===== src/rtl/vga_pkg.sv =====
// Shared VGA timing constants, coordinate width and renderer colour constants.
// Colours are 8-bit BGR packed as {B[1:0], G[2:0], R[2:0]}.
package vga_pkg;

    localparam int COORD_W   = 11;

    localparam int H_VISIBLE = 640;
    localparam int H_FP      = 16;
    localparam int H_SYNC    = 96;
    localparam int H_BP      = 48;
    localparam int H_TOTAL   = H_VISIBLE + H_FP + H_SYNC + H_BP;

    localparam int V_VISIBLE = 480;
    localparam int V_FP      = 10;
    localparam int V_SYNC    = 2;
    localparam int V_BP      = 33;
    localparam int V_TOTAL   = V_VISIBLE + V_FP + V_SYNC + V_BP;

    localparam logic [7:0] COL_BLACK  = 8'h00;
    localparam logic [7:0] COL_GREEN  = 8'h38;
    localparam logic [7:0] COL_YELLOW = 8'h3F;
    localparam logic [7:0] COL_BLUE   = 8'hC0;

endpackage


===== src/rtl/pixel_tick_div.sv =====
// Pixel-rate divider: o_tick is the combinational terminal count used to advance
// the counters, o_pix_en is the registered one-clk pulse on that same edge.
module pixel_tick_div #(
    parameter int CLK_DIV = 4
) (
    input  logic i_clk,
    input  logic i_rst_n,
    output logic o_tick,
    output logic o_pix_en
);

    localparam int CW = (CLK_DIV > 1) ? $clog2(CLK_DIV) : 1;
    localparam logic [CW-1:0] TC = CW'(CLK_DIV - 1);

    logic [CW-1:0] r_cnt;
    logic          r_pix_en;
    logic          w_tc;

    assign w_tc = (r_cnt == TC);

    always_ff @(posedge i_clk or negedge i_rst_n) begin
        if (!i_rst_n) begin
            r_cnt    <= '0;
            r_pix_en <= 1'b0;
        end else begin
            r_cnt    <= w_tc ? '0 : r_cnt + 1'b1;
            r_pix_en <= w_tc;
        end
    end

    assign o_tick   = w_tc;
    assign o_pix_en = r_pix_en;

endmodule


===== src/rtl/vga_sync_gen.sv =====
// VGA timing generator: pixel coordinates, active-low syncs, blanking and frame pulse.
// Sync/blank flags are decoded from the next-state coordinates so they line up with xCoord/yCoord.
module vga_sync_gen #(
    parameter int CLK_DIV   = 4,
    parameter int H_VISIBLE = vga_pkg::H_VISIBLE,
    parameter int H_FP      = vga_pkg::H_FP,
    parameter int H_SYNC    = vga_pkg::H_SYNC,
    parameter int H_BP      = vga_pkg::H_BP,
    parameter int V_VISIBLE = vga_pkg::V_VISIBLE,
    parameter int V_FP      = vga_pkg::V_FP,
    parameter int V_SYNC    = vga_pkg::V_SYNC,
    parameter int V_BP      = vga_pkg::V_BP
) (
    input  logic                        clk,
    input  logic                        rst_n,
    output logic                        pix_en,
    output logic [vga_pkg::COORD_W-1:0] xCoord,
    output logic [vga_pkg::COORD_W-1:0] yCoord,
    output logic                        hsync,
    output logic                        vsync,
    output logic                        video_on,
    output logic                        frame_start
);

    import vga_pkg::*;

    localparam logic [COORD_W-1:0] HT       = COORD_W'(H_VISIBLE + H_FP + H_SYNC + H_BP);
    localparam logic [COORD_W-1:0] VT       = COORD_W'(V_VISIBLE + V_FP + V_SYNC + V_BP);
    localparam logic [COORD_W-1:0] HV       = COORD_W'(H_VISIBLE);
    localparam logic [COORD_W-1:0] VV       = COORD_W'(V_VISIBLE);
    localparam logic [COORD_W-1:0] HS_START = COORD_W'(H_VISIBLE + H_FP);
    localparam logic [COORD_W-1:0] HS_END   = COORD_W'(H_VISIBLE + H_FP + H_SYNC - 1);
    localparam logic [COORD_W-1:0] VS_START = COORD_W'(V_VISIBLE + V_FP);
    localparam logic [COORD_W-1:0] VS_END   = COORD_W'(V_VISIBLE + V_FP + V_SYNC - 1);

    logic [COORD_W-1:0] r_x;
    logic [COORD_W-1:0] r_y;
    logic               r_hsync;
    logic               r_vsync;
    logic               r_video_on;
    logic               r_frame_start;

    logic               w_tick;
    logic               w_pix_en;
    logic               w_x_wrap;
    logic               w_y_wrap;
    logic [COORD_W-1:0] w_x_next;
    logic [COORD_W-1:0] w_y_next;

    pixel_tick_div #(
        .CLK_DIV (CLK_DIV)
    ) u_div (
        .i_clk    (clk),
        .i_rst_n  (rst_n),
        .o_tick   (w_tick),
        .o_pix_en (w_pix_en)
    );

    assign w_x_wrap = (r_x == HT - 11'd1);
    assign w_y_wrap = (r_y == VT - 11'd1);
    assign w_x_next = w_x_wrap ? '0 : r_x + 11'd1;
    // y only moves on the x wrap, so x and y can never step independently
    assign w_y_next = !w_x_wrap ? r_y : (w_y_wrap ? '0 : r_y + 11'd1);

    always_ff @(posedge clk or negedge rst_n) begin
        if (!rst_n) begin
            r_x           <= '0;
            r_y           <= '0;
            r_hsync       <= 1'b1;
            r_vsync       <= 1'b1;
            r_video_on    <= 1'b0;
            r_frame_start <= 1'b0;
        end else if (w_tick) begin
            r_x           <= w_x_next;
            r_y           <= w_y_next;
            r_hsync       <= !((w_x_next >= HS_START) && (w_x_next <= HS_END));
            r_vsync       <= !((w_y_next >= VS_START) && (w_y_next <= VS_END));
            r_video_on    <= (w_x_next < HV) && (w_y_next < VV);
            r_frame_start <= w_x_wrap && w_y_wrap;
        end else begin
            r_frame_start <= 1'b0;
        end
    end

    assign pix_en      = w_pix_en;
    assign xCoord      = r_x;
    assign yCoord      = r_y;
    assign hsync       = r_hsync;
    assign vsync       = r_vsync;
    assign video_on    = r_video_on;
    assign frame_start = r_frame_start;

endmodule


===== config.mk =====
export PLATFORM = asap7
export DESIGN_NAME = vga_sync_gen
export DESIGN_NICKNAME = d
export VERILOG_FILES = /design/src/rtl/vga_pkg.sv /design/src/rtl/pixel_tick_div.sv /design/src/rtl/vga_sync_gen.sv
export SDC_FILE = /design/constraint.sdc
export NUM_CORES = 1
export LEC_CHECK = 0
export ABC_CLOCK_PERIOD_IN_PS = 580
export BUFFER_PORTS_ARGS = -buffer_cell BUFx2_ASAP7_75t_R
export CAP_MARGIN = 10
export CORE_UTILIZATION = 57
export CORNER = WC
export DETAILED_ROUTE_END_ITERATION = 10
export HOLD_SLACK_MARGIN = 3.0
export MAX_ROUTING_LAYER = M5
export PLACE_DENSITY = 0.81
export SLEW_MARGIN = 20
export SYNTH_ARGS = -nofsm -noshare
export SYNTH_HDL_FRONTEND = slang
export SYNTH_SLANG_ARGS = --single-unit

===== constraint.sdc =====
# times in ps, capacitances in fF
create_clock -name clk -period 580 [get_ports clk]
set_input_delay 116 -clock clk [delete_from_list [all_inputs] [get_ports clk]]
set_output_delay 116 -clock clk [all_outputs]
set_load 1 [all_outputs]

# Word level (Yosys, flattened, before mapping)
# Index checks and enable logic that the tools add are counted.
# totals
register_bits	29
input_bits	2
word_cells	31
# op_classes
addsub	3
magnitude_cmp	6
n_eq_ne	3
mux	5
reduce_logical	6
# ops
cell	n
2-to-1 mux 11 bit	3
adder 11 x 1 -> 11 bit, second input constant	2
equality test 11 x 10 -> 1 bit, second input constant	2
greater-or-equal comparator 11 x 10 -> 1 bit, second input constant	1
greater-or-equal comparator 11 x 9 -> 1 bit, second input constant	1
less-or-equal comparator 11 x 10 -> 1 bit, second input constant	1
less-or-equal comparator 11 x 9 -> 1 bit, second input constant	1
< comparator 11 x 10 -> 1 bit, second input constant	1
< comparator 11 x 9 -> 1 bit, second input constant	1
logical AND 1 bit	4
adder 2 x 1 -> 2 bit, second input constant	1
equality test 2 bit, second input constant	1
zero test 1 bit	2
2-to-1 mux 2 bit	1
2-to-1 mux 1 bit	1

# Depth between registers and ports, before layout
# Gate-level depths: netlist of run 1.
# logic_depth
word_depth	6
ltp_mapped	9
mapped_depth_nobuf	5

# By module
# Synthesis of run 1 repeated with hierarchy kept, for this count alone.
# hier_totals
hier_cells	172
area_unflattened_um2	24.873
# by_module_without_submodules
mod	instances	cells_each	area_each_um2	seq_area_each_um2
vga_sync_gen	1	165	23.386	9.856
pixel_tick_div	1	7	1.487	1.137

# Worst setup path before layout of run 1
# No wires, ideal clock.
# synth_path
path_kind	register to register
start	register r_x[4] (netlist: xCoord[4])
end	register r_y[9] (netlist: yCoord[9])
setup_time_ps	39.4
arrival_time_ps	482.9
required_ps	540.6
path_slack_ps	57.7
stages_incl_launch_ff	9
n_path_buf	3
period_less_slack_ps	522.3
cell_sequence	DFFASRHQNx1 > BUFx6f > OR5x1 > BUFx3 > OR4x1 > BUFx6f > OR3x1 > OR4x1 > OAI21x1
# synth_via
elab_chain_len	2
# synth_lines
item	line	rtl
start: declaration	vga_sync_gen.sv:36	logic [COORD_W-1:0] r_x;
start signal: assignment	vga_sync_gen.sv:74	r_x <= w_x_next;
equality test 11 x 10 -> 1 bit	vga_sync_gen.sv:59	assign w_x_wrap = (r_x == HT - 11'd1);
2-to-1 mux 11 bit	vga_sync_gen.sv:63	assign w_y_next = !w_x_wrap ? r_y : (w_y_wrap ? '0 : r_y + 11'd1);
end signal: assignment	vga_sync_gen.sv:75	r_y <= w_y_next;
end: declaration	vga_sync_gen.sv:37	logic [COORD_W-1:0] r_y;
# No other way between the ends.
# A chain may end at the register's enable or synchronous reset.

# Final worst setup path of run 1
# layout_path
start	register r_x[1] (netlist: xCoord[1])
end	register r_y[3] (netlist: yCoord[3])
# The elaborated chain is that of the path after synthesis.

==> results of run 1 <==
==> worst min-delay path by stage <==
stage	slack (ps)	to	cells past startpoint	from
global placement	84	u_div.r_cnt[0]	0	u_div.r_cnt[0]
finish	70	u_div.o_pix_en	1	rst_n
CTS	71	u_div.o_pix_en	1	rst_n
global route	70	u_div.o_pix_en	1	rst_n
floorplan	73	hsync	0	rst_n
detailed placement	85	u_div.r_cnt[0]	0	u_div.r_cnt[0]
==> report_power, final <==
group | leakage [nW] | switching [mW] | internal [mW]
clock | 14.1 | 0.0151 | 0.0194
sequential | 59.9 | 0 | 0.0280
combinational | 283 | 0.00191 | 0.0000744
total | 357 | 0.0170 | 0.0475
==> layout by cell type (no fill, tap or decap), types with 8 or more instances in the layout <==
cell / instances
BUFx2: 40
INVx1: 31
DFFASRHQNx1: 29
TIEHIx1: 29
OR3x1: 16
OR4x1: 12
XNOR2x2: 10
OR2x2: 8
OAI21x1: 8
AO21x1: 8
==> synth_stat cells (2+ instances only) <==
cell and n:
OR3x1 16, AND2x2 6, OAI21x1 8, OA31x2 2, BUFx2 4, OR5x1 6, OR4x1 12, NAND2x1 5
OR2x2 8, OA211x2 2, OA21x2 6, AO21x1 8, AND3x1 2, BUFx6f 2, XNOR2x2 10, XNOR2x1 2
AND4x1 2, AOI21x1 2, NAND3x1 2, AND5x1 2, INVx1 31, NOR2x1 6, DFFASRHQNx1 29
==> cell families after synthesis <==
group	after synthesis	synth area share (%)
AOI/OAI and AO/OA	31	14.3
xor gates and xnor gates	13	8.32
buffers and inverters	38	7.97
DFF	29	43.3
other	1	0.172
and+or+nand+nor	68	26.0
==> critical path: stages (launching register included) <==
cell and delay, ps:
DFFASRHQNx1 121, OR5x1 76, OR4x1 99, BUFx2 64
OR3x1 65, AND5x1 47, AO21x1 33
==> sequential cells by signal, indices dropped and copies added, names as in the netlist <==
signal and count:
u_div.o_pix_en 1, u_div.r_cnt 2, vsync 1, hsync 1, xCoord 11, frame_start 1
yCoord 11, video_on 1
==> final cells by class <==
| type | instances | area share (%) |
|---|---|---|
| Timing Repair Buffer | 34 | 8.08 |
| Multi-Input combinational cell | 112 | 40.2 |
| Tie cell | 29 | 4.13 |
| Tap cell | 48 | 4.56 |
| Sequential cell | 29 | 35.8 |
| Clock buffer | 8 | 2.76 |
| Inverter | 31 | 4.42 |
==> metal layers <==
| layer | GRT usage (%) | routed length, µm |
|---|---|---|
| M6 | - | 0 |
| M7 | - | 0 |
| M2 | 17.7 | 177 |
| M3 | 15.1 | 220 |
| M5 | 2.38 | 15 |
| M4 | 2.16 | 34 |
==> metrics by stage <==
step	hold WS (ps)	power, mW
after floorplan	73.2	0.0302
after global placement	83.9	0.0312
after detailed placement	85.4	0.0312
after CTS	71.4	0.0655
after global routing	70.1	0.0670
final	70.1	0.0648
==> metrics.cfg, run 1 <==
[sta]
skew_ps = 6.14
fin_crit_sh_pct = 87.8
worst_pin_slew_ps = 196
period_minus_slack_ps = 509
rsz0062_at_grt = false
tns_ps = 0
setup_viol_count_final = 0
fin_ws_ps = 70.5
drv_slew = 0
slew_headroom_pct = 38.6
max_freq_mhz = 1960
hold_viol = 0

[final_layout]
utilization_pct = 71.3
stdcell_count = 291
areaGrowthSynthToFinish_pct = 20.8
nets = 244
filler_cell_count = 255
regArea_um2 = 11.0
antenna_cells = 0
drive_above_1_share_pct = 32.1
multi_input_area_um2 = 12.3
design_area_um2 = 30.7

[synth]
synth_top_cell_by_area = DFFASRHQNx1
yosysTopAreaCellShare_pct = 43.3
netlist_area_um2 = 25.4
yosysUniqueCellTypes = 30
synth-async-reset-ratio_pct = 100
ys_ff_latch = 29
ys.flop_type = DFFASRHQNx1
avgSynthCellArea_um2 = 0.141
yosysSeqAreaShare_pct = 43.3
syn_inst = 180
synth_area_leaders = DFFASRHQNx1, XNOR2x2, OR3x1
yosys_warnings = 1

[routing]
vias = 1849
viasPerCell = 6.35
first_pass_iters = 4
drc = 0
drt_iter0_drc = 20
routedWlPerCell_um = 1.54
ant_nets = 0
wl_um = 448

[clocking]
numCtsBuffers = 5
clk_latency_ps = 72
postCtsResizedCells = 0
cts_tree = done
path_clk_slew_ps = 43
htree_levels = 2
hold_buffers = 0
clkSinkCount = 29
cts_root_buffer = BUFx2
postCtsSetupBuffers = 0
clock_path_buffers = 2

[setup_path]
crit_arrival_ps = 578
reg2reg_depth = 6
required_ps = 648
start_kind = register
startpoint = xCoord[1]
critPathCapture = yCoord[3]
critical_path_class = reg2reg
r2r_slack_ps = 71
crit_fanout = 9
r2r_start = xCoord[1]
crit_path_end_kind = register
worstReg2RegEnd = yCoord[3]

[floorplanning]
die_w_um = 8.68
placementRows = 24
start_util_pct = 59.0
dieArea_um2 = 75.3
io_pins = 29
core-area_um2 = 43.0
die_h_um = 8.68

[place]
placed_cells = 283
io_buffers = 28
dpl_worst_slack_ps = 76.0
place_hpwl_um = 337
gp_congestion = 0.567
placed_cell_area_um2 = 29.8

[global_route]
grt_max_degree = 30
grt_overflow_total = 0
grt_pass1_vias = 1672
track_usage_pct = 9.96
grt_pass1_wl_um = 755

[job]
maxCapViolations = 0

[power_and_ir_drop]
p_leak_nw = 357
power_density_mw_per_mm2 = 2110
peakVddDrop_mv = 0.609

[worst_hold_path]
hold_path.class = in2async

[outcome]
status = completed

No activity file was read; power rests on OpenSTA's default activity.
==> run 2, diff against run 1 <==
--- a/config.mk
+++ b/config.mk
@@ -14,6 +14,7 @@
 export HOLD_SLACK_MARGIN = 3.0
 export MAX_ROUTING_LAYER = M5
 export PLACE_DENSITY = 0.81
+export REMOVE_ABC_BUFFERS = 1
 export SLEW_MARGIN = 20
 export SYNTH_ARGS = -nofsm -noshare
 export SYNTH_HDL_FRONTEND = slang
==> run 2 against run 1 <==
Effect of this change:
- global-route usage rose by 0.19 points
- design area fell by 0.95%
- critical path depth did not move
- maximum frequency fell by 1.9%
- via count rose by 0.22%
- non-clock buffer count fell by 1
- cell count fell by 0.69%
- largest cell class unchanged
- highest routed layer unchanged
==> metrics.cfg, run 2 (synthesized netlist as in run 1, its figures left out) <==
[sta]
slew_headroom_pct = 37.5  ; -1.1 points
setup_viol_count_final = 0  ; unchanged
drv_slew = 0  ; unchanged
period_minus_slack_ps = 519  ; +9.67 ps
worst_pin_slew_ps = 200  ; +3.63 ps
rsz0062_at_grt = false
skew_ps = 6.29  ; +0.154 ps
whs_ps = 69.8  ; -0.247 ps
tns_ps = 0  ; unchanged
fin_crit_sh_pct = 89.5  ; +1.7 points
max_freq_mhz = 1930  ; -1.9%
hold_viol = 0  ; unchanged

[floorplanning]
die_h_um = 8.68  ; unchanged
die_w_um = 8.68  ; unchanged
core-area_um2 = 43.0  ; unchanged
placementRows = 24  ; unchanged
io_pins = 29  ; unchanged
start_util_pct = 59.0  ; unchanged
dieArea_um2 = 75.3  ; unchanged

[final_layout]
nets = 243  ; -0.41%
mostFrequentLayoutCells = BUFx2, INVx1, DFFASRHQNx1, TIEHIx1, OR3x1
utilization_pct = 70.6  ; -0.68 points
areaGrowthSynthToFinish_pct = 19.6
antenna_cells = 0  ; unchanged
drive_above_1_share_pct = 31.5  ; -0.56 points
mostFrequentLayoutCell = BUFx2

[clocking]
path_clk_slew_ps = 41  ; -2 ps
clkSinkCount = 29  ; unchanged
clk_latency_ps = 73  ; about the same
postCtsResizedCells = 0  ; unchanged
clock_path_buffers = 2  ; unchanged
cts_root_buffer = BUFx2
htree_levels = 2  ; unchanged
numCtsBuffers = 5  ; unchanged
cts_tree = done
hold_buffers = 0  ; unchanged
postCtsSetupBuffers = 0  ; unchanged

[power_and_ir_drop]
power_density_mw_per_mm2 = 1890  ; -11%
p_leak_nw = 350  ; -1.9%
peakVddDrop_mv = 0.459  ; -25%

[worst_hold_path]
hold_path.class = in2async

[setup_path]
required_ps = 624  ; -24 ps
crit_path_end_kind = register
start_kind = register
critical_path_class = reg2reg
crit_arrival_ps = 564  ; -14 ps
critPathBufInv = 1  ; unchanged
max_stage_delay_ps = 121  ; about the same
crit_fanout = 9  ; unchanged
crit_top_cell = OR5x1
crit_family = simple AND/OR/NAND/NOR gates
worst_path_max_delay_cell = DFFASRHQNx1
cp_cell_sequence = OR5x1 > OR4x1 > BUFx3 > OR5x1 > OAI21x1 > AO32x1
r2r_slack_ps = 61  ; -10 ps

[routing]
first_pass_iters = 2  ; -2
wl_um = 460  ; +2.7%
dr_wl_m3_um = 223  ; +1.4%
drc = 0  ; unchanged
wl_m4_um = 44  ; +29%
viasPerCell = 6.41  ; +0.91%
drt_iter0_drc = 55  ; +180%
wirelength_m2_um = 175  ; -1.1%
ant_nets = 0  ; unchanged
vias = 1853  ; +0.22%
routedWlPerCell_um = 1.59  ; +3.4%

[place]
place_hpwl_um = 351  ; +4.3%
io_buffers = 28  ; unchanged
gp_congestion = 0.548  ; -3.4%

[global_route]
grt_pass1_wl_um = 753  ; -0.26%
grt_overflow_total = 0  ; unchanged
grt_pass1_vias = 1618  ; -3.2%
track_usage_pct = 10.1  ; +0.19 points
grt_max_degree = 30  ; unchanged

[job]
maxCapViolations = 0  ; unchanged

[outcome]
status = completed

==> run 2: worst paths after layout <==
check | from | endpoint | depth (start not counted)
hold reg to reg | u_div.r_cnt[0] | u_div.r_cnt[0] | 0
hold / removal | rst_n | frame_start | 1
min in group clk | u_div.r_cnt[0] | u_div.r_cnt[0] | 0
setup / recovery | xCoord[2] | video_on | 6
max in group asynchronous | rst_n | hsync | 1
setup reg to reg | xCoord[2] | video_on | 6
==> run 2: report_power, final <==
group / total [mW] / switching [mW] / internal, mW
clock: 0.0271 / 0.0145 / 0.0127
sequential: 0.0281 / 0 / 0.0280
combinational: 0.00228 / 0.00192 / 0.0000744
total: 0.0575 / 0.0164 / 0.0407
==> run 2: layer usage <==
layer  vias up  share of wire, %  global-route usage (%)
M1         701                 -                       -
M2        1012                38                    17.9
M3         119                48                    14.9
M4          21               9.6                    2.32
M5           0               3.9                    3.11
M6           0                 0                       -
M7           -                 0                       -
==> run 2: through the flow <==
step | setup slack (ps) | total power [mW] | area (µm²) | std cells
after floorplan | 28.1 | 0.0302 | 26.0 | 201
after detailed placement | 68.4 | 0.0312 | 29.8 | 282
final | 60.8 | 0.0575 | 30.4 | 289
after CTS | 62.6 | 0.0580 | 30.4 | 289
after global placement | 72.7 | 0.0312 | 29.8 | 282
after global routing | 49.8 | 0.0594 | 30.4 | 289
==> run 2: final cells by class <==
type,count,area [µm²]
Clock buffer,7,0.612
Fill cell,263,12.6
Inverter,31,1.36
Multi-Input combinational cell,112,12.3
Sequential cell,29,11.0
Tap cell,48,1.40
Tie cell,29,1.27
Timing Repair Buffer,33,2.42
==> run 3, diff against run 2 <==
--- a/config.mk
+++ b/config.mk
@@ -8,7 +8,9 @@
 export ABC_CLOCK_PERIOD_IN_PS = 580
 export BUFFER_PORTS_ARGS = -buffer_cell BUFx2_ASAP7_75t_R
 export CAP_MARGIN = 10
-export CORE_UTILIZATION = 57
+export CELL_PAD_IN_SITES_DETAIL_PLACEMENT = 0
+export CELL_PAD_IN_SITES_GLOBAL_PLACEMENT = 1
+export CORE_UTILIZATION = 46
 export CORNER = WC
 export DETAILED_ROUTE_END_ITERATION = 10
 export HOLD_SLACK_MARGIN = 3.0
==> run 3 against run 2 <==
Effect of this change:
- first-iteration DRC count shrank 60%
- routed wire length grew 0.87%
- worst hold slack gained 3.2 ps
- clock skew grew 0.11 ps
- global-route usage shrank 1.2 points
- via count shrank 1.2%
==> metrics.cfg, run 3 (synthesized netlist as in run 1, its figures left out) <==
[outcome]
status = completed

[sta]
fin_crit_sh_pct = 89.8  ; +0.25 points
period_minus_slack_ps = 521  ; +1.47 ps
rsz0062_at_grt = false
fin_ws_ps = 59.4  ; -1.47 ps
hold_viol = 0  ; unchanged
whs_ps = 73.0  ; +3.21 ps
worst_pin_slew_ps = 197  ; -2.66 ps
tns_ps = 0  ; unchanged
drv_slew = 0  ; unchanged
max_freq_mhz = 1920  ; -0.28%
skew_ps = 6.40  ; +0.111 ps
slew_headroom_pct = 38.3  ; +0.83 points
setup_viol_count_final = 0  ; unchanged

[final_layout]
antenna_cells = 0  ; unchanged
utilization_pct = 57.1  ; -14 points
drive_above_1_share_pct = 32.4  ; +0.84 points
nets = 247  ; +1.6%
mostFrequentLayoutCell = BUFx2
areaGrowthSynthToFinish_pct = 21.2
mostFrequentLayoutCells = BUFx2, INVx1, DFFASRHQNx1, TIEHIx1, OR3x1

[floorplanning]
core-area_um2 = 53.9  ; +25%
die_h_um = 9.43  ; +8.7%
dieArea_um2 = 89.0  ; +18%
io_pins = 29  ; unchanged
placementRows = 27  ; +13%
start_util_pct = 47.1  ; -12 points
die_w_um = 9.43  ; +8.7%

[setup_path]
crit_arrival_ps = 562  ; -2 ps
crit_path_end_kind = register
worstReg2RegEnd = video_on
r2r_slack_ps = 59  ; about the same
crit_fanout = 8  ; -1
r2r_start = xCoord[1]
reg2reg_depth = 6  ; unchanged
start_kind = register
critical_path_class = reg2reg
required_ps = 621  ; -3 ps

[routing]
wl_m4_um = 30  ; -32%
drc = 0  ; unchanged
wirelength_m2_um = 198  ; +13%
viasPerCell = 6.14  ; -4.2%
vias = 1830  ; -1.2%
first_pass_iters = 4  ; +2
drt_iter0_drc = 22  ; -60%
routedWlPerCell_um = 1.56  ; -2.2%
dr_wl_m3_um = 221  ; -0.90%
wl_um = 464  ; +0.87%
ant_nets = 0  ; unchanged

[clocking]
numCtsBuffers = 5  ; unchanged
clk_latency_ps = 72  ; about the same
hold_buffers = 0  ; unchanged
clkSinkCount = 29  ; unchanged
htree_levels = 2  ; unchanged
postCtsSetupBuffers = 0  ; unchanged
path_clk_slew_ps = 41  ; about the same
clock_path_buffers = 2  ; unchanged
cts_root_buffer = BUFx2
cts_tree = done
postCtsResizedCells = 0  ; unchanged

[global_route]
grt_pass1_vias = 1687  ; +4.3%
grt_max_degree = 30  ; unchanged
grt_pass1_wl_um = 779  ; +3.5%
track_usage_pct = 8.91  ; -1.2 points
grt_overflow_total = 0  ; unchanged

[job]
maxCapViolations = 0  ; unchanged

[power_and_ir_drop]
clockPowerShare_pct = 46.9  ; -0.3 points
seqPwrFrac_pct = 49.1  ; +0.3 points
p_comb_share_pct = 4.0  ; about the same
peakVddDrop_mv = 0.683  ; +49%
power_density_mw_per_mm2 = 1850  ; -2.0%
p_leak_nw = 356  ; +1.7%
switchingPower_uw = 16.2  ; -1.3%
p_int_uw = 40.6  ; -0.37%
swShare_pct = 28.3  ; -0.20 points

[place]
dpl_worst_slack_ps = 67.6  ; -0.819 ps
place_hpwl_um = 348  ; -0.97%
gp_congestion = 0.575  ; +5.0%
io_buffers = 28  ; unchanged

[worst_hold_path]
hold_path.class = in2async

==> run 3: worst max-delay path by stage <==
stage / from / end / slack (ps) / depth (start not counted)
finish: xCoord[1] / video_on / 59 / 6
global route: xCoord[1] / video_on / 47 / 6
global placement: xCoord[1] / video_on / 77 / 6
detailed placement: xCoord[1] / video_on / 68 / 6
floorplan: xCoord[4] / yCoord[8] / 28 / 5
CTS: xCoord[1] / video_on / 60 / 6
==> run 3: critical path: stages, from the launching register on <==
cell         delay [ps]
DFFASRHQNx1         121
OR5x1                78
OR4x1                94
BUFx2                60
OR5x1                83
OAI21x1              16
AO32x1               38
==> run 3: cell type report <==
class                      count  area [µm²]
tap                           54        1.57
sequential                    29        11.0
clock buffer                   6       0.569
timing repair buffer          37        2.70
fill                         323        23.1
tie                           29        1.27
inverter                      31        1.36
multi-input combinational    112        12.3
==> run 3: stage by stage <==
stage               cell area (µm²)  power [mW]  cells
global placement               30.2      0.0312    292
floorplan                      26.0      0.0302    201
global route                   30.8      0.0596    298
CTS                            30.8      0.0579    298
finish                         30.8      0.0571    298
detailed placement             30.2      0.0312    292
==> run 3: metal layers <==
layer | global-route usage, % | part of all wire, % | vias to the layer above
M7 | - | 0 | -
M6 | - | 0 | 0
M5 | 2.22 | 3.0 | 0
M4 | 2.41 | 6.5 | 18
M3 | 13.3 | 48 | 85
M2 | 15.6 | 43 | 1019
M1 | - | - | 708
==> run 3: power groups by stage <==
stage / registers [mW] / clock network (mW) / logic (mW)
4_1_cts: 0.0280 / 0.0276 / 0.00227
3_3_place_gp: 0.0290 / 0 / 0.00227
6_report: 0.0281 / 0.0268 / 0.00227
5_1_grt: 0.0280 / 0.0290 / 0.00253
3_5_place_dp: 0.0290 / 0 / 0.00227
2_1_floorplan: 0.0290 / 0 / 0.00121
